This run uses the IHP SG13G2 PDK with a modified .lib file. The gates' delay, capacitance and power values were changed, so the results differ from those of the original IHP SG13G2. The other PDK files (.lef, .gds, wire RC) are unchanged.

### src/rtl/fifo_wr_scheduler_if.sv
// ============================================================================
// Module   : fifo_wr_scheduler_if
// Purpose  : Producer-side request/data bundle plus FIFO write-port signals.
// Revision : 1.0 - initial release
// ============================================================================
`default_nettype none

interface fifo_wr_scheduler_if #(
  parameter int MEMORY_WIDTH = 4,
  parameter int NUM_REQ      = 4,
  parameter int REQ_IDX_SIZE = 2
);
  logic [NUM_REQ-1:0]              req;
  logic [NUM_REQ*MEMORY_WIDTH-1:0] req_data;
  logic                            full;
  logic [NUM_REQ-1:0]              gnt;
  logic                            w_en;
  logic [MEMORY_WIDTH-1:0]         wdata;
  logic [REQ_IDX_SIZE-1:0]         owner;
  logic                            busy;

  // The scheduler is the master of the FIFO write port.
  modport master (
    input  req, req_data, full,
    output gnt, w_en, wdata, owner, busy
  );

  modport slave (
    output req, req_data, full,
    input  gnt, w_en, wdata, owner, busy
  );
endinterface

`default_nettype wire

### src/rtl/fifo_wr_scheduler.sv
// ============================================================================
// Module   : fifo_wr_scheduler
// Purpose  : Round-robin, burst-bounded sharing of one FIFO write port.
//            Optional macro FIFO_SCHED_PRIO_EN gives requester 0 absolute priority.
// Revision : 1.0 - initial release
// ============================================================================
`default_nettype none

module fifo_wr_scheduler #(
  parameter int MEMORY_WIDTH = 4,
  parameter int NUM_REQ      = 4,
  parameter int REQ_IDX_SIZE = 2,
  parameter int BURST_LEN    = 3
) (
  input  wire logic            clk,
  input  wire logic            rst,
  fifo_wr_scheduler_if.master  bus
);

  typedef enum logic [0:0] {
    S_IDLE  = 1'b0,
    S_BURST = 1'b1
  } state_t;

  localparam logic [3:0]              c_last_beat = 4'(BURST_LEN - 1);
  localparam logic [REQ_IDX_SIZE-1:0] c_last_req  = REQ_IDX_SIZE'(NUM_REQ - 1);

`ifdef FIFO_SCHED_PRIO_EN
  // Requester 0 is handled by the override, so the rotation skips it.
  localparam int c_rr_first = 1;
`else
  localparam int c_rr_first = 0;
`endif

  state_t                  r_state;
  logic [3:0]              r_beat_cnt;
  logic [REQ_IDX_SIZE-1:0] r_owner;
  logic [REQ_IDX_SIZE-1:0] r_last_owner;
  logic                    r_busy;

  logic                    w_owner_req;
  logic [MEMORY_WIDTH-1:0] w_owner_data;
  logic                    w_beat;
  logic                    w_release;
  logic                    w_last_beat;
  logic [NUM_REQ-1:0]      w_gnt;
  logic [REQ_IDX_SIZE-1:0] w_pick;

  always_comb begin
    w_owner_req  = 1'b0;
    w_owner_data = '0;
    for (int i = 0; i < NUM_REQ; i++) begin
      if (r_owner == REQ_IDX_SIZE'(i)) begin
        w_owner_req  = bus.req[i];
        w_owner_data = bus.req_data[i*MEMORY_WIDTH +: MEMORY_WIDTH];
      end
    end
  end

  assign w_beat      = (r_state == S_BURST) && w_owner_req && !bus.full;
  assign w_release   = (r_state == S_BURST) && !w_owner_req;
  assign w_last_beat = w_beat && (r_beat_cnt == c_last_beat);

  always_comb begin
    w_gnt = '0;
    for (int i = 0; i < NUM_REQ; i++) begin
      w_gnt[i] = w_beat && (r_owner == REQ_IDX_SIZE'(i));
    end
  end

  // Scan distances from far to near so the nearest requester after
  // last_owner is the final (winning) assignment.
  always_comb begin
    w_pick = r_last_owner;
    for (int k = NUM_REQ; k >= 1; k--) begin
      for (int i = c_rr_first; i < NUM_REQ; i++) begin
        if (bus.req[i] && (((int'(r_last_owner) + k) % NUM_REQ) == i)) begin
          w_pick = REQ_IDX_SIZE'(i);
        end
      end
    end
`ifdef FIFO_SCHED_PRIO_EN
    if (bus.req[0]) begin
      w_pick = '0;
    end
`endif
  end

  always_ff @(posedge clk or posedge rst) begin
    if (rst) begin
      r_state      <= S_IDLE;
      r_beat_cnt   <= '0;
      r_owner      <= '0;
      r_last_owner <= c_last_req;
      r_busy       <= 1'b0;
    end else begin
      case (r_state)
        S_IDLE: begin
          if (|bus.req) begin
            r_owner    <= w_pick;
            r_beat_cnt <= '0;
            r_state    <= S_BURST;
            r_busy     <= 1'b1;
          end
        end
        S_BURST: begin
          if (w_release || w_last_beat) begin
            r_state      <= S_IDLE;
            r_busy       <= 1'b0;
            r_last_owner <= r_owner;
            r_beat_cnt   <= '0;
          end else if (w_beat) begin
            r_beat_cnt <= r_beat_cnt + 4'd1;
          end
        end
        default: begin
          r_state <= S_IDLE;
          r_busy  <= 1'b0;
        end
      endcase
    end
  end

  assign bus.gnt   = w_gnt;
  assign bus.w_en  = w_beat;
  assign bus.wdata = w_beat ? w_owner_data : '0;
  assign bus.owner = r_owner;
  assign bus.busy  = r_busy;

endmodule

`default_nettype wire
### src/flat_wrapper.sv
// flat-port wrapper written by rule: the top's interface ports become plain ports
module fifo_wr_scheduler_flat 
#(
  parameter int MEMORY_WIDTH = 4,
  parameter int NUM_REQ      = 4,
  parameter int REQ_IDX_SIZE = 2,
  parameter int BURST_LEN    = 3
)
  (clk, rst, bus_req, bus_req_data, bus_full, bus_gnt, bus_w_en, bus_wdata, bus_owner, bus_busy);
  fifo_wr_scheduler_if #(.MEMORY_WIDTH(MEMORY_WIDTH), .NUM_REQ(NUM_REQ), .REQ_IDX_SIZE(REQ_IDX_SIZE)) bus_i ();
  input  wire logic clk;
  input  wire logic rst;
  input wire logic [$bits(bus_i.req)-1:0] bus_req;
  input wire logic [$bits(bus_i.req_data)-1:0] bus_req_data;
  input wire logic [$bits(bus_i.full)-1:0] bus_full;
  output wire logic [$bits(bus_i.gnt)-1:0] bus_gnt;
  output wire logic [$bits(bus_i.w_en)-1:0] bus_w_en;
  output wire logic [$bits(bus_i.wdata)-1:0] bus_wdata;
  output wire logic [$bits(bus_i.owner)-1:0] bus_owner;
  output wire logic [$bits(bus_i.busy)-1:0] bus_busy;
  assign bus_i.req = bus_req;
  assign bus_i.req_data = bus_req_data;
  assign bus_i.full = bus_full;
  assign bus_gnt = bus_i.gnt;
  assign bus_w_en = bus_i.w_en;
  assign bus_wdata = bus_i.wdata;
  assign bus_owner = bus_i.owner;
  assign bus_busy = bus_i.busy;
  fifo_wr_scheduler #(.MEMORY_WIDTH(MEMORY_WIDTH), .NUM_REQ(NUM_REQ), .REQ_IDX_SIZE(REQ_IDX_SIZE), .BURST_LEN(BURST_LEN)) u_core (.clk(clk), .rst(rst), .bus(bus_i));
endmodule
### config.mk
export PLATFORM = ihp-sg13g2
export DESIGN_NAME = fifo_wr_scheduler_flat
export DESIGN_NICKNAME = d
export VERILOG_FILES = /design/src/rtl/fifo_wr_scheduler_if.sv /design/src/rtl/fifo_wr_scheduler.sv /design/src/flat_wrapper.sv
export SDC_FILE = /design/constraint.sdc
export NUM_CORES = 1
export LEC_CHECK = 0
export BUFFER_PORTS_ARGS = -buffer_cell sg13g2_buf_2
export CORE_AREA = 25 25 88 91
export DETAILED_ROUTE_END_ITERATION = 16
export DIE_AREA = 0 0 113 116
export GPL_TIMING_DRIVEN = 0
export HOLD_SLACK_MARGIN = 0.03
export LIB_FILES = /design/modified/sg13g2_stdcell_typ_1p20V_25C.lib
export PLACE_DENSITY_LB_ADDON = 0.05
export SYNTH_ARGS = -nofsm -noshare
export SYNTH_HDL_FRONTEND = slang
export SYNTH_SLANG_ARGS = --single-unit
### constraint.sdc
create_clock -name clk -period 1.6 [get_ports clk]
set_input_delay 0.08 -clock clk [delete_from_list [all_inputs] [get_ports clk]]
set_output_delay 0.08 -clock clk [all_outputs]
set_load 0.01 [all_outputs]
### ihp-sg13g2_excerpts/config.mk
# Excerpt of ihp-sg13g2/config.mk
# A value set with ?= is a default, which the design's own settings replace.
export DONT_USE_CELLS += \
sg13g2_lgcp_1 \
sg13g2_sighold \
sg13g2_slgcp_1 \
sg13g2_dfrbp_2
export IO_PLACER_V ?= Metal2
export IO_PLACER_H ?= Metal3
export MIN_ROUTING_LAYER    ?= Metal2
export MAX_ROUTING_LAYER    ?= Metal5
### ihp-sg13g2_excerpts/tech.lef
# Excerpt of ihp-sg13g2/lef/sg13g2_tech.lef
LAYER Metal1
  TYPE ROUTING ;
  DIRECTION HORIZONTAL ;
  PITCH 0.42 ;
  WIDTH 0.16 ;
END Metal1
LAYER Metal2
  TYPE ROUTING ;
  DIRECTION VERTICAL ;
  PITCH 0.48 ;
  WIDTH 0.20 ;
END Metal2
LAYER Metal3
  TYPE ROUTING ;
  DIRECTION HORIZONTAL ;
  PITCH 0.42 ;
  WIDTH 0.20 ;
END Metal3
LAYER Metal4
  TYPE ROUTING ;
  DIRECTION VERTICAL ;
  PITCH 0.48 ;
  WIDTH 0.20 ;
END Metal4
LAYER Metal5
  TYPE ROUTING ;
  DIRECTION HORIZONTAL ;
  PITCH 0.42 ;
  WIDTH 0.20 ;
END Metal5
# Excerpt of ihp-sg13g2/lef/sg13g2_stdcell.lef
SITE CoreSite
  CLASS CORE ;
  SIZE 0.48 BY 3.78 ;
END CoreSite
### ihp-sg13g2_excerpts/setRC.tcl
# Excerpt of ihp-sg13g2/setRC.tcl
# Resistance in kohm and capacitance in pF, per um of wire. Final timing uses extracted values instead.
set_layer_rc -layer Metal2 -resistance 2.53519E-03 -capacitance 1.69121E-04
set_layer_rc -layer Metal3 -resistance 1.54329E-03 -capacitance 1.82832E-04
set_layer_rc -layer Metal4 -resistance 6.31424E-04 -capacitance 1.66454E-04
set_layer_rc -layer Metal5 -resistance 6.84051E-04 -capacitance 8.57431E-05
set_wire_rc -signal -resistance 2.07259E-03 -capacitance 1.73072E-04
set_wire_rc -clock -resistance 2.48603E-03 -capacitance 1.44812E-04
### ihp-sg13g2_excerpts/modified/cells.lib
/* modified .lib (not the original values) */
/* An excerpt, not the whole library; the values are the modified ones that the flow read. It holds,
   for a selection of cell families, the type with the most instances after synthesis of run 1. It
   also covers part of the worst setup path after layout of run 1. Delay tables are given for some
   arcs of that path, cut to the rows and columns near its slews and loads. Of an arc's conditions,
   only those that set its delay on the path are kept. Further tables are examples, with their first
   few index points only. Everything else is left out. */
/* /design/modified/sg13g2_stdcell_typ_1p20V_25C.lib (modified) */
library (sg13g2_stdcell_typ_1p20V_25C) {
  delay_model : table_lookup;
  capacitive_load_unit (1,pf);
  leakage_power_unit : "1pW";
  time_unit : "1ns";
  voltage_unit : "1V";
  nom_voltage : 1.2;
  power_lut_template (POWER_7x7ds1) {
    variable_1 : input_transition_time;
    variable_2 : total_output_net_capacitance;
  }
  lu_table_template (TIMING_DELAY_7x7ds1) {
    variable_1 : input_net_transition;
    variable_2 : total_output_net_capacitance;
  }
  power_lut_template (passive_POWER_7x1ds1) {
    variable_1 : input_transition_time;
  }
  cell (sg13g2_a21oi_1) {
    area : 9.072;
    cell_leakage_power : 50.3699;
    pin (Y) {
      direction : "output";
      function : "!((A1*A2)+B1)";
      timing () {
        related_pin : "A1";
        timing_sense : negative_unate;
        timing_type : combinational;
        cell_rise (TIMING_DELAY_7x7ds1) {
          index_1 ("0.0186, 0.0966");
          index_2 ("0.001, 0.0234");
          values ( \
            "0.0487866, 0.185851", \
            "0.0755537, 0.219608" \
          );
        }
      }
    }
    pin (A1) {
      direction : "input";
      capacitance : 0.00379754;
    }
    pin (A2) {
      direction : "input";
      capacitance : 0.00384236;
    }
    pin (B1) {
      direction : "input";
      capacitance : 0.00362665;
    }
  }
  cell (sg13g2_and2_1) {
    area : 9.072;
    cell_leakage_power : 101.831;
    pin (X) {
      direction : "output";
      function : "(A*B)";
      timing () {
        related_pin : "A";
        timing_sense : positive_unate;
        timing_type : combinational;
        cell_rise (TIMING_DELAY_7x7ds1) {
          index_1 ("0.0186, 0.0966, 0.174, 0.3294");
          index_2 ("0.001, 0.0234");
          values ( \
            "0.0550269, 0.112118", \
            "0.0817444, 0.139643", \
            "0.0992771, 0.157862", \
            "0.124057, 0.185063" \
          );
        }
      }
    }
    pin (A) {
      direction : "input";
      capacitance : 0.00325448;
    }
    pin (B) {
      direction : "input";
      capacitance : 0.00324623;
    }
  }
  cell (sg13g2_and3_1) {
    area : 12.7008;
    pin (X) {
      direction : "output";
      function : "(A*B*C)";
      timing () {
        related_pin : "C";
        timing_sense : positive_unate;
        timing_type : combinational;
        cell_rise (TIMING_DELAY_7x7ds1) {
          index_1 ("0.0186, 0.0966, 0.174");
          index_2 ("0.001, 0.0234");
          values ( \
            "0.0854618, 0.148009", \
            "0.10956, 0.172649", \
            "0.126807, 0.191106" \
          );
        }
      }
    }
    pin (A) {
      direction : "input";
      capacitance : 0.00324572;
    }
    pin (B) {
      direction : "input";
      capacitance : 0.00321844;
    }
    pin (C) {
      direction : "input";
      capacitance : 0.00322877;
    }
  }
  cell (sg13g2_buf_2) {
    area : 9.072;
    pin (X) {
      direction : "output";
      function : "A";
      timing () {
        related_pin : "A";
        timing_sense : positive_unate;
        timing_type : combinational;
        cell_rise (TIMING_DELAY_7x7ds1) {
          index_1 ("0.0186, 0.0966, 0.174");
          index_2 ("0.001, 0.0468, 0.078, 0.1296");
          values ( \
            "0.0678426, 0.152704, 0.20566, 0.292721", \
            "0.113145, 0.199315, 0.252212, 0.339213", \
            "0.142457, 0.230419, 0.283398, 0.370506" \
          );
        }
      }
    }
    pin (A) {
      direction : "input";
      capacitance : 0.00306453;
    }
  }
  cell (sg13g2_buf_8) {
    area : 23.5872;
    cell_leakage_power : 533.371;
    pin (X) {
      direction : "output";
      function : "A";
      timing () {
        related_pin : "A";
        timing_sense : positive_unate;
        timing_type : combinational;
        cell_rise (TIMING_DELAY_7x7ds1) {
          index_1 ("0.0186, 0.0966, 0.174");
          index_2 ("0.001, 0.1872");
          values ( \
            "0.0676032, 0.15574", \
            "0.113351, 0.202911", \
            "0.143114, 0.23505" \
          );
        }
      }
      internal_power () {
        related_pin : "A";
        rise_power (POWER_7x7ds1) {
          index_1 ("0.0186, 0.0966");
          index_2 ("0.001, 0.1872, 0.312");
          values ( \
            "0.0620021, 0.0690932, 0.0694519", \
            "0.0607807, 0.0656875, 0.0673841" \
          );
        }
      }
    }
    pin (A) {
      direction : "input";
      capacitance : 0.010022;
    }
  }
  cell (sg13g2_dfrbpq_1) {
    area : 48.9888;
    cell_leakage_power : 255.258;
    pin (Q) {
      direction : "output";
      function : "IQ";
      timing () {
        related_pin : "CLK";
        timing_sense : non_unate;
        timing_type : rising_edge;
        cell_rise (TIMING_DELAY_7x7ds1) {
          index_1 ("0.0186, 0.0966");
          index_2 ("0.001, 0.0234, 0.039");
          values ( \
            "0.121923, 0.172814, 0.2066", \
            "0.151229, 0.202568, 0.236445" \
          );
        }
      }
    }
    pin (CLK) {
      direction : "input";
      capacitance : 0.00235423;
      internal_power () {
        rise_power (passive_POWER_7x1ds1) {
          index_1 ("0.0186, 0.0966");
          values ( \
            "0.00950025, 0.00916803" \
          );
        }
      }
    }
    pin (D) {
      direction : "input";
      capacitance : 0.00120668;
    }
    pin (RESET_B) {
      direction : "input";
      capacitance : 0.00432366;
    }
    ff (IQ,IQN) {
      clear : "RESET_B'";
      clocked_on : "CLK";
      next_state : "D";
    }
  }
  cell (sg13g2_inv_1) {
    area : 5.4432;
    cell_leakage_power : 36.5419;
    pin (Y) {
      direction : "output";
      function : "!(A)";
      timing () {
        related_pin : "A";
        timing_sense : negative_unate;
        timing_type : combinational;
        cell_rise (TIMING_DELAY_7x7ds1) {
          index_1 ("0.0186, 0.0966, 0.174");
          index_2 ("0.001, 0.0234, 0.039");
          values ( \
            "0.0178913, 0.0738603, 0.111479", \
            "0.0346551, 0.11082, 0.149938", \
            "0.0430296, 0.140096, 0.183776" \
          );
        }
      }
    }
    pin (A) {
      direction : "input";
      capacitance : 0.0028101;
    }
  }
  cell (sg13g2_mux4_1) {
    area : 38.1024;
    cell_leakage_power : 348.731;
    pin (X) {
      direction : "output";
      function : "(A0*(!S0*!S1))+(A1*(S0*!S1))+(A2*(!S0*S1))+(A3*(S0*S1))";
      timing () {
        related_pin : "S1";
        timing_sense : positive_unate;
        timing_type : combinational;
        when : "(!A1 * A3 * S0)";
        cell_rise (TIMING_DELAY_7x7ds1) {
          index_1 ("0.0966, 0.174");
          index_2 ("0.001, 0.0234");
          values ( \
            "0.108414, 0.192461", \
            "0.129905, 0.215166" \
          );
        }
      }
      internal_power () {
        related_pin : "S1";
        rise_power (POWER_7x7ds1) {
          index_1 ("0.0186, 0.0966");
          index_2 ("0.001, 0.0234, 0.039");
          values ( \
            "0.0123445, 0.0128412, 0.0129171", \
            "0.0128316, 0.0134332, 0.0134727" \
          );
        }
      }
    }
    pin (A0) {
      direction : "input";
      capacitance : 0.00292152;
    }
    pin (A1) {
      direction : "input";
      capacitance : 0.00289773;
    }
    pin (A2) {
      direction : "input";
      capacitance : 0.0029201;
    }
    pin (A3) {
      direction : "input";
      capacitance : 0.00298495;
    }
    pin (S0) {
      direction : "input";
      capacitance : 0.00866122;
    }
    pin (S1) {
      direction : "input";
      capacitance : 0.00526895;
    }
  }
  cell (sg13g2_nand2_1) {
    area : 7.2576;
    cell_leakage_power : 64.9965;
    pin (Y) {
      direction : "output";
      function : "!(A*B)";
      timing () {
        related_pin : "A";
        timing_sense : negative_unate;
        timing_type : combinational;
        cell_rise (TIMING_DELAY_7x7ds1) {
          index_1 ("0.0186, 0.0966, 0.174");
          index_2 ("0.001, 0.0234");
          values ( \
            "0.0186288, 0.0712254", \
            "0.0358386, 0.106201", \
            "0.044427, 0.133913" \
          );
        }
      }
    }
    pin (A) {
      direction : "input";
      capacitance : 0.00268391;
    }
    pin (B) {
      direction : "input";
      capacitance : 0.00276965;
    }
  }
  cell (sg13g2_nor2_1) {
    area : 7.2576;
    cell_leakage_power : 33.1694;
    pin (Y) {
      direction : "output";
      function : "!(A+B)";
      timing () {
        related_pin : "A";
        timing_sense : negative_unate;
        timing_type : combinational;
        cell_rise (TIMING_DELAY_7x7ds1) {
          index_1 ("0.0186, 0.0966");
          index_2 ("0.001, 0.0234, 0.039");
          values ( \
            "0.0541128, 0.223063, 0.338878", \
            "0.0846377, 0.263212, 0.379416" \
          );
        }
      }
    }
    pin (A) {
      direction : "input";
      capacitance : 0.00383126;
    }
    pin (B) {
      direction : "input";
      capacitance : 0.00367802;
    }
  }
  cell (sg13g2_o21ai_1) {
    area : 9.072;
    cell_leakage_power : 75.984;
    pin (Y) {
      direction : "output";
      function : "!((A1+A2)*B1)";
      timing () {
        related_pin : "A1";
        timing_sense : negative_unate;
        timing_type : combinational;
        cell_rise (TIMING_DELAY_7x7ds1) {
          index_1 ("0.0186, 0.0966");
          index_2 ("0.001, 0.0234");
          values ( \
            "0.0541416, 0.181138", \
            "0.0772321, 0.207386" \
          );
        }
      }
    }
    pin (A1) {
      direction : "input";
      capacitance : 0.00289953;
    }
    pin (A2) {
      direction : "input";
      capacitance : 0.00287292;
    }
    pin (B1) {
      direction : "input";
      capacitance : 0.00276028;
    }
  }
  cell (sg13g2_or2_1) {
    area : 9.072;
    cell_leakage_power : 75.8307;
    pin (X) {
      direction : "output";
      function : "(A+B)";
      timing () {
        related_pin : "A";
        timing_sense : positive_unate;
        timing_type : combinational;
        cell_rise (TIMING_DELAY_7x7ds1) {
          index_1 ("0.0186, 0.0966, 0.174");
          index_2 ("0.001, 0.0234");
          values ( \
            "0.0552394, 0.119894", \
            "0.0916598, 0.156827", \
            "0.115147, 0.181167" \
          );
        }
      }
    }
    pin (A) {
      direction : "input";
      capacitance : 0.00209844;
    }
    pin (B) {
      direction : "input";
      capacitance : 0.00195255;
    }
  }
}
(results with the modified .lib)
---- Word level (Yosys, flattened, before mapping) ----
Cells that the tools add are included.
cells by class
  $add $sub $neg .......................... 5
  equal/unequal tests ..................... 19
  bitwise gates (word level) .............. 5
  reductions and logical operators ........ 41
  muxes and demuxes ....................... 35
operators by type and width
  cell                                                              number
  32-bit zero test                                                  4
  2-bit two-way mux                                                 16
  4-bit two-way mux                                                 8
  3-bit == test (second input constant)                             8
  1-bit logical AND                                                 24
  3-bit by 2-bit == test with 1-bit output (second input constant)  4
  1-bit two-way mux                                                 8
  4-bit case mux with 2 select lines                                1
  2-bit AND reduction                                               4
  2-bit OR reduction                                                4
  2-bit by 1-bit adder with 2-bit output (second input constant)    2
  2-bit adder (second input constant)                               2
  4-bit by 1-bit adder with 4-bit output (second input constant)    1
  1-bit bitwise AND (first input constant)                          4
  2-bit == test (second input constant)                             2
  4-bit by 2-bit == test with 1-bit output (second input constant)  1
  1-bit case mux with 2 select lines                                2
  4-bit OR reduction                                                1
  3-bit != test (second input constant)                             1
  2-bit by 1-bit == test with 1-bit output (second input constant)  1
  1-bit zero test                                                   2
  2-bit zero test                                                   1
  2-bit by 1-bit != test with 1-bit output (second input constant)  1
  2-bit != test (second input constant)                             1
  2 further kinds                                                   2
storage, ports and cells
  output and inout bits ................... 12
  bits of input ports ..................... 23
  bits in registers ....................... 10

---- Longest topological paths before layout ----
Gate-level depths: netlist of run 1.
  word-level depth ........................ 21
  depth in mapped cells ................... 6

---- Worst setup path before layout of run 1 ----
No wires, ideal clock.
  path type ............................... register -> register
  start point ............................. reg u_core.r_owner[1], in the netlist u_core.bus.owner[1]
  end point ............................... reg u_core.r_last_owner[1]
  stages on the path, launching flop included .. 5
  clock period less this slack ............ 1.041 ns
  buffers on the path ..................... 1
  slack ................................... 0.559 ns
  setup time .............................. 0.095 ns
  arrival time ............................ 0.945 ns
  cells stage by stage .................... dfrbpq_1 > buf_8 > mux4_1 > a21oi_1 > mux2_1
between the ends
  word-level cells in the longest chain between the ends .. 10
ends and longest elaborated chain
  element                         line                      source
  start: declaration              fifo_wr_scheduler.sv:37   logic [REQ_IDX_SIZE-1:0] r_owner;
  start signal: assignment        fifo_wr_scheduler.sv:100  r_owner <= w_pick;
  2-bit zero test                 fifo_wr_scheduler.sv:53   if (r_owner == REQ_IDX_SIZE'(i)) begin
  1-bit two-way mux (4 in a row)  fifo_wr_scheduler.sv:53
  1-bit logical AND (2 in a row)  fifo_wr_scheduler.sv:60   assign w_beat = (r_state == S_BURST) && w_owner_req && !bus.full;
  1-bit logical AND               fifo_wr_scheduler.sv:62   assign w_last_beat = w_beat && (r_beat_cnt == c_last_beat);
  1-bit logical OR                fifo_wr_scheduler.sv:107  if (w_release || w_last_beat) begin
  2-bit AND reduction (no line)   --
  end signal: assignment          fifo_wr_scheduler.sv:94   r_last_owner <= c_last_req;
  end signal: assignment          fifo_wr_scheduler.sv:110  r_last_owner <= r_owner;
  end: declaration                fifo_wr_scheduler.sv:38   logic [REQ_IDX_SIZE-1:0] r_last_owner;
Parallel ways exist; a longest one is shown, timed or not.
A chain may end at the register's enable or synchronous reset.

---- Worst setup path after layout of run 1 ----
  start point ............................. reg u_core.r_owner[0], in the netlist u_core.bus.owner[0]
  end point ............................... out bus_wdata[2]
between the ends
  word-level cells in the longest chain between the ends .. 8
ends and longest elaborated chain
  element                         line                      source
  2-bit zero test                 fifo_wr_scheduler.sv:53
  1-bit two-way mux (4 in a row)  fifo_wr_scheduler.sv:53
  1-bit logical AND (2 in a row)  fifo_wr_scheduler.sv:60
  4-bit two-way mux *             fifo_wr_scheduler.sv:126  assign bus.wdata = w_beat ? w_owner_data : '0;
  end: declaration                flat_wrapper.sv:18        output wire logic [$bits(bus_i.wdata)-1:0] bus_wdata;
Mark *: on every way between the ends. The rest lies on a longest branch, timed or not.

---- Use of the excerpt's cells after synthesis of run 1 ----
instances and area
  cell                           number  area (µm²)
  dfrbpq_1                       10      489.9
  nor2_1                         9       65.3
  inv_1                          7       38.1
  a21oi_1                        6       54.4
  and2_1                         6       54.4
  mux4_1                         5       190.5
  o21ai_1                        5       45.4
  nand2_1                        5       36.3
  buf_8                          3       70.8
  and3_1                         3       38.1
  or2_1                          1       9.1
  types not in the excerpt (10)  20      250.4
  all cells                      80      1,342.7

---- Cell delays on the worst setup path of the routed design of run 1 ----
Loads are pin plus wire capacitance. Wire resistance can move a delay away from a plain table lookup.
launch
  path type ............................... register -> output
  launch clock arrival .................... 0.1963 ns
arcs
  cell      timing arc  edges       input wire delay (ns)  input transition (ns)  fanout  load (pF)  cell delay (ns)  output arrival (ns)
  dfrbpq_1  CLK->Q      rise->rise  0.0000                 0.0652                 2       0.0148     0.1709           0.3672
  buf_8     A->X        rise->rise  0.0001                 0.0534                 3       0.0155     0.0949           0.4621
  buf_2     A->X        rise->rise  0.0001                 0.0275                 8       0.0655     0.1888           0.6510
  mux4_1    S1->X       rise->rise  0.0016                 0.1688                 4       0.0154     0.1833           0.8359
  and3_1    C->X        rise->rise  0.0001                 0.0868                 1       0.0108     0.1341           0.9701
  buf_8     A->X        rise->rise  0.0001                 0.0505                 2       0.0088     0.0900           1.0602
  buf_2     A->X        rise->rise  0.0001                 0.0237                 8       0.0364     0.1362           1.1965
  and2_1    A->X        rise->rise  0.0004                 0.1004                 1       0.0041     0.0906           1.2875
  buf_2     A->X        rise->rise  0.0000                 0.0269                 1       0.0175     0.1031           1.3906
end of the path
  arrival time ............................ 1.3909 ns
  data required time ...................... 1.5200 ns
  slack ................................... 0.1291 ns

(results with the modified .lib)
==> results.md, run 1 <==
* Run status: finished, final reports clean
* Cell class contributing the biggest share of worst-path delay: buffers and inverters
* Number of instances in the synthesized netlist at 80
* Biggest fanout along the worst timing path at 8
* Crit Path Category: reg -> out
* Maximum number of pins on one net before global-route repair at 9
* Transition time at the pin with the least slew margin at 290 ps
* Maximum buffer depth of the clock tree at 2
* RSZ-0062 raised after global routing: no
* CP peak stage delay at 190 ps
* Skew-Pair Late Insertion Delay at 200 ps
* Part of the cycle the worst path needs at 0.919
* CP required at 1520 ps
* Floorplan Core Area at 0.00401 mm^2
* Nets at 147
* RD Place Congestion at 0.580
* Pins over their fanout limit at 0
* Fmax at 680 MHz
* Number of remaining DRC errors at 0
* Number of setup violations in the final report at 0
* Clock tree from TritonCTS: done
* Detailed-placement wirelength estimate at 2750 um
* Ordered cell list for the critical path: buf_8 -> buf_2 -> mux4_1 -> and3_1 -> buf_8 -> buf_2 -> and2_1 -> buf_2
* Number of antenna violations at the first check in global routing at 0
* Detailed Route Iter0 Violations at 41
* Sequential area share after synthesis at 0.365
* Post-synthesis cell type count at 21
* Worst slack at placement at 69.7 ps
* Max Cap Violations at 0
* Fraction of final layout cells with drive strength greater than 1 at 0.352
* Peak supply drop at 0.00347 V
* Width of the die at 113 um
* Clk Tree Root Cell: buf_2
* Reg clk slew, reported paths at 70 ps
* Total number of H-tree levels at 1
* End-of-flow core utilization at 0.429
* Number of detailed-routing iterations run before antenna repair at 4
* CP Buf/Inv Count at 5
* Number of clock sinks at 10
* Pwr dens at 812 mW/mm^2
* DRT antenna net count at 0
* Leading cell types by total area after synthesis: dfrbpq_1, mux4_1, buf_8, nor2_1, a21oi_1
* Hold WC Path Type: in -> async
* Min cycle time layout at 1470 ps
* Mean instance size in the synthesized netlist at 16.8 um^2
* Worst path most repeated cell: buf_2
* Most numerous cell in the Yosys netlist: dfrbpq_1
* Top cells by instance count after synthesis: dfrbpq_1, nor2_1, inv_1
* Count of yosys warnings during synthesis at 1
* Synthesized flop and latch total at 10
* Arrival time reported for the critical path endpoint at 1390 ps
* Routed wire per std cell at 26.6 um
* Number of top-level pins at 35
* Number of slew-limit violations in the final report at 0
* Total gr overflow at 0
* Minimum setup slack in the final design at 129 ps
* Max transition margin at 0.885
* Mapped Nets at 103
* Leakage component of the power at 77.5 nW
* Area Overhead vs Synth at 28.0%
* Mapped cell area at 0.00134 mm^2
* Library cell occupying the most area in the post-synthesis netlist: dfrbpq_1
* Vias post-DR at 716
* Effective utilization at floorplan at 0.335
* Number of global-route vias before repair at 778
* First-pass GRT wire length at 4950 um
* Global Route Usage Sum at 0.0347
* Input/output buffers at 34
* Vertical die dimension at 116 um
* N_diodes at 0
* FP Rows at 17
* Area fraction of the dominant cell type after synthesis at 0.365
* Total negative slack at 0 ps
* Hold Vio Cnt, Final at 0
* Num CTS Buffers at 3
* Total Routed Length at 3250 um
* Endpoint kind of the worst setup timing path: primary output
* Cell with the largest stage delay on the worst path: buf_2
* Kind of start point of the critical path: flip-flop
* Routed via count divided by cell count at 5.87
* DIE AREA at 0.0131 mm^2
* Most used DFF post-synth: dfrbpq_1
* Number of well taps at 0
* Worst-case clock skew at 7.05 ps
path summary, 6_finish.rpt:
kind	start	to	slack (ps)	cells past startpoint
setup / recovery	u_core.bus.owner[0]	bus_wdata[2]	130	8
hold / removal	rst	u_core.r_last_owner[0]	90	2
setup reg to reg	u_core.bus.owner[0]	u_core.r_last_owner[1]	280	6
hold reg to reg	u_core.r_beat_cnt[1]	u_core.r_beat_cnt[1]	250	2
max in group asynchronous	rst	u_core.bus.owner[0]	1190	3
min in group clk	bus_full	u_core.r_beat_cnt[0]	190	4
metal layers:
layer	global-route usage	wire [um]
Metal3	0.0675	1770
Metal2	0.0710	1480
Metal5	0	0
Metal4	0	2
per-stage QoR:
step / total power, W / hold slack (ps) / cell area (um^2) / cells
detailed placement: 0.00127 / 240 / 1670 / 117
CTS: 0.00139 / 83.5 / 1700 / 120
floorplan: 0.00106 / 213 / 1340 / 80
finish: 0.00140 / 87.8 / 1720 / 122
global placement: 0.00126 / 236 / 1650 / 114
global route: 0.00148 / 79.6 / 1720 / 122
cells by family after synthesis:
| group | synth area share |
|---|---|
| AND/OR/NAND/NOR | 0.257 |
| buffers and inverters | 0.0811 |
| multiplexers | 0.182 |
| flip-flops | 0.365 |
| AO/OA/AOI/OAI | 0.115 |
worst register-to-register path, stage by stage (launching register included):
cell and delay, ps:
dfrbpq_1 170, buf_8 90, buf_2 190, mux4_1 220
buf_1 120, a21oi_1 210, mux2_1 220
where the power goes:
part | switching, W | total [W] | internal (W)
clock | 0.0000525 | 0.000115 | 0.0000626
sequential | 0.0000624 | 0.000457 | 0.000395
combinational | 0.000263 | 0.000823 | 0.000560
total | 0.000378 | 0.00140 | 0.00102
sequential cells by signal (all words and copies together), names as in the netlist:
register / cells
u_core.bus.busy: 1
u_core.r_state: 1
u_core.bus.owner: 2
u_core.r_last_owner: 2
u_core.r_beat_cnt: 4
area by class of cell:
cell class	count	area (um^2)
Clock buffer	3	27.2
Timing Repair Buffer	39	348
Fill cell	266	2290
Buffer	3	70.8
Inverter	7	38.1
Sequential cell	10	490
Multi-Input combinational cell	60	744
cell usage in the layout (no fill, tap or decap):
master / n
a21oi_1: 6
o21ai_1: 5
buf_8: 3
nor2b_1: 2
and2_1: 6
buf_1: 3
inv_1: 7
a221oi_1: 2
nor4_2: 1
nand3_1: 2
nand2_1: 5
mux2_1: 3
a21o_1: 2
or2_1: 1
nand3b_1: 2
nor2_1: 9
buf_2: 39
nand2b_1: 1
nor4_1: 2
nor3_1: 3
dfrbpq_1: 10
mux4_1: 5
and3_1: 3
timing repair:
action	in CTS	in global routing
setup endpoints to repair	6	5
setup buffers	0	2
hold buffers	0	0
resized for setup	1	1
(Power assumes the default switching activity.)
==> inputs of run 2 (changes only) <==
==> constraint.sdc (replaced) <==
create_clock -name clk -period 1.86 [get_ports clk]
set_input_delay 0.093 -clock clk [delete_from_list [all_inputs] [get_ports clk]]
set_output_delay 0.093 -clock clk [all_outputs]
set_load 0.01 [all_outputs]
(results with the modified .lib)
==> run 2 against run 1 <==
Net effect:
- core utilization fell by 0.45 points
- final cell count down 1.6%
- power decreased by 15%
- sequential share of layout area is 0.30 points higher
- global-route usage did not move
- die area unchanged
- first-iteration DRC count is 22% lower
- count of clock-buffer cells in the layout did not move
- via count decreased by 0.56%
- flip-flop and latch count is the same
- routed wire length is 0.77% lower
- highest routed layer unchanged
==> results.md, run 2 (synthesized netlist as in run 1, its figures left out) <==
* Clk Tree Root Cell: buf_2 (unchanged)
* Cell class contributing the biggest share of worst-path delay: buffers and inverters (unchanged)
* Kind of start point of the critical path: flip-flop (unchanged)
* Number of clock sinks at 10 (unchanged)
* DIE AREA at 0.0131 mm^2 (unchanged)
* Ordered cell list for the critical path: buf_8 -> buf_1 -> mux4_1 -> and3_1 -> buf_8 -> buf_1 -> and2_1 -> buf_2 (was buf_8 -> buf_2 -> mux4_1 -> and3_1 -> buf_8 -> buf_2 -> and2_1 -> buf_2)
* Num CTS Buffers at 3 (unchanged)
* Vias post-DR at 712 (was 716)
* Sequential cell area in the final layout at 490 um^2 (unchanged)
* Total Routed Length at 3230 um (was 3250 um)
* CP required at 1770 ps (was 1520 ps)
* Width of the die at 113 um (unchanged)
* Vertical die dimension at 116 um (unchanged)
* Maximum number of pins on one net before global-route repair at 9 (unchanged)
* CP peak stage delay at 280 ps (was 190 ps)
* Hold Vio Cnt, Final at 0 (unchanged)
* Global Route Usage Sum at 0.0347 (unchanged)
* Number of detailed-routing iterations run before antenna repair at 4 (unchanged)
* Reg clk slew, reported paths at 70 ps (about the same)
* First-pass GRT wire length at 4950 um (unchanged)
* Number of antenna violations at the first check in global routing at 0 (unchanged)
* Hold buffer count at cts at 0 (unchanged)
* Most used cells in the layout excluding fill and tap cells: buf_2, dfrbpq_1, nor2_1 (unchanged)
* Fillers at 265 (was 266)
* Number of top-level pins at 35 (unchanged)
* Worst-case clock skew at 6.66 ps (was 7.05 ps)
* Area Overhead vs Synth at 26.6% (was 28.0%)
* Max transition margin at 0.872 (was 0.885)
* DRT antenna net count at 0 (unchanged)
* Transition time at the pin with the least slew margin at 321 ps (was 290 ps)
* N_diodes at 0 (unchanged)
* Area of the multi-input gates at 744 um^2 (unchanged)
* Total gr overflow at 0 (unchanged)
* Pins over their fanout limit at 0 (unchanged)
* Worst Reg-to-Reg Cells at 8 (was 6)
* Routed wire per std cell at 26.9 um (was 26.6 um)
* Pwr dens at 695 mW/mm^2 (was 812 mW/mm^2)
* CTS resizes at 0 (was 1)
* CP Buf/Inv Count at 5 (unchanged)
* Total negative slack at 0 ps (unchanged)
* Cell with the largest stage delay on the worst path: buf_1 (was buf_2)
* Clock tree from TritonCTS: done (unchanged)
* Routed via count divided by cell count at 5.93 (was 5.87)
* Part of the cycle the worst path needs at 0.921
* Number of well taps at 0 (unchanged)
* Nets at 145 (was 147)
* Number of global-route vias before repair at 778 (unchanged)
* Max Cap Violations at 0 (unchanged)
* Most common library cell in the layout ignoring fill and taps: buf_2 (unchanged)
* Post-CTS repair timing setup buffer count at 0 (unchanged)
* Effective utilization at floorplan at 0.335 (unchanged)
* Peak supply drop at 0.00243 V (was 0.00347 V)
* Leakage component of the power at 78.0 nW (was 77.5 nW)
* FP Rows at 17 (unchanged)
* Endpoint kind of the worst setup timing path: primary output (unchanged)
* Flip-flop count of the largest register, all copies and words added at 4 (unchanged)
* Detailed-placement wirelength estimate at 2750 um (unchanged)
* Number of remaining DRC errors at 0 (unchanged)
* Detailed Route Iter0 Violations at 32 (was 41)
* Floorplan Core Area at 0.00401 mm^2 (unchanged)
* Number of setup violations in the final report at 0 (unchanged)
* RSZ-0062 raised after global routing: no (unchanged)
* Number of slew-limit violations in the final report at 0 (unchanged)
* Crit Path Category: reg -> out (unchanged)
* Arrival time reported for the critical path endpoint at 1620 ps (was 1390 ps)
* Total number of cells along the worst setup path at 8 (unchanged)
* Input/output buffers at 34 (unchanged)
* Cell area after placement at 0.00167 mm^2 (unchanged)
* Post-route cell area at 0.00170 mm^2 (was 0.00172 mm^2)
* Hold WC Path Type: in -> async (unchanged)
* RD Place Congestion at 0.580 (unchanged)
* Total number of H-tree levels at 1 (unchanged)
* Maximum buffer depth of the clock tree at 2 (unchanged)
* Run status: finished, final reports clean (unchanged)
* Biggest fanout along the worst timing path at 8 (unchanged)
* Min cycle time layout at 1710 ps
* Skew-Pair Late Insertion Delay at 200 ps (about the same)
* Top register by number of flip-flops: u_core.r_beat_cnt (unchanged)
* Fraction of final layout cells with drive strength greater than 1 at 0.342 (was 0.352)
* Fmax at 584 MHz
-- run 2: through the flow --
step	worst slack [ps]	hold slack (ps)	utilization	power (W)	std cells
final	148	101	0.424	0.00118	120
after global routing	1.05	92.6	0.424	0.00125	120
after CTS	119	96.5	0.424	0.00119	120
after detailed placement	330	240	0.417	0.00109	117
after global placement	705	236	0.412	0.00108	114
after floorplan	819	223	-	0.000911	80
-- run 2: layout make-up --
class | count | share of cell area
Buffer | 3 | 0.0416
Multi-Input combinational cell | 60 | 0.438
Timing Repair Buffer | 37 | 0.194
Inverter | 7 | 0.0224
Clock buffer | 3 | 0.0160
Sequential cell | 10 | 0.288
-- run 2: final timing paths --
kind	startpoint	endpoint	slack (ps)
setup reg to reg	u_core.bus.owner[0]	u_core.r_beat_cnt[1]	350
hold reg to reg	u_core.r_beat_cnt[1]	u_core.r_beat_cnt[1]	250
hold / removal	rst	u_core.r_last_owner[0]	100
setup / recovery	u_core.bus.owner[0]	bus_wdata[2]	150
max in group asynchronous	rst	u_core.bus.owner[0]	1440
min in group clk	bus_full	u_core.r_beat_cnt[0]	190
-- run 2: where the power goes --
part / internal, W / switching (W)
clock: 0.0000539 / 0.0000450
combinational: 0.000467 / 0.000222
sequential: 0.000340 / 0.0000535
-- run 2: per-layer routing --
layer | part of all wire | wire (um) | track usage | up-vias
Metal1 | - | - | - | 380
Metal4 | 0.0034 | 11 | 0 | 0
Metal3 | 0.55 | 1760 | 0.0675 | 5
Metal2 | 0.45 | 1450 | 0.0710 | 327
Metal5 | 0 | 0 | 0 | -
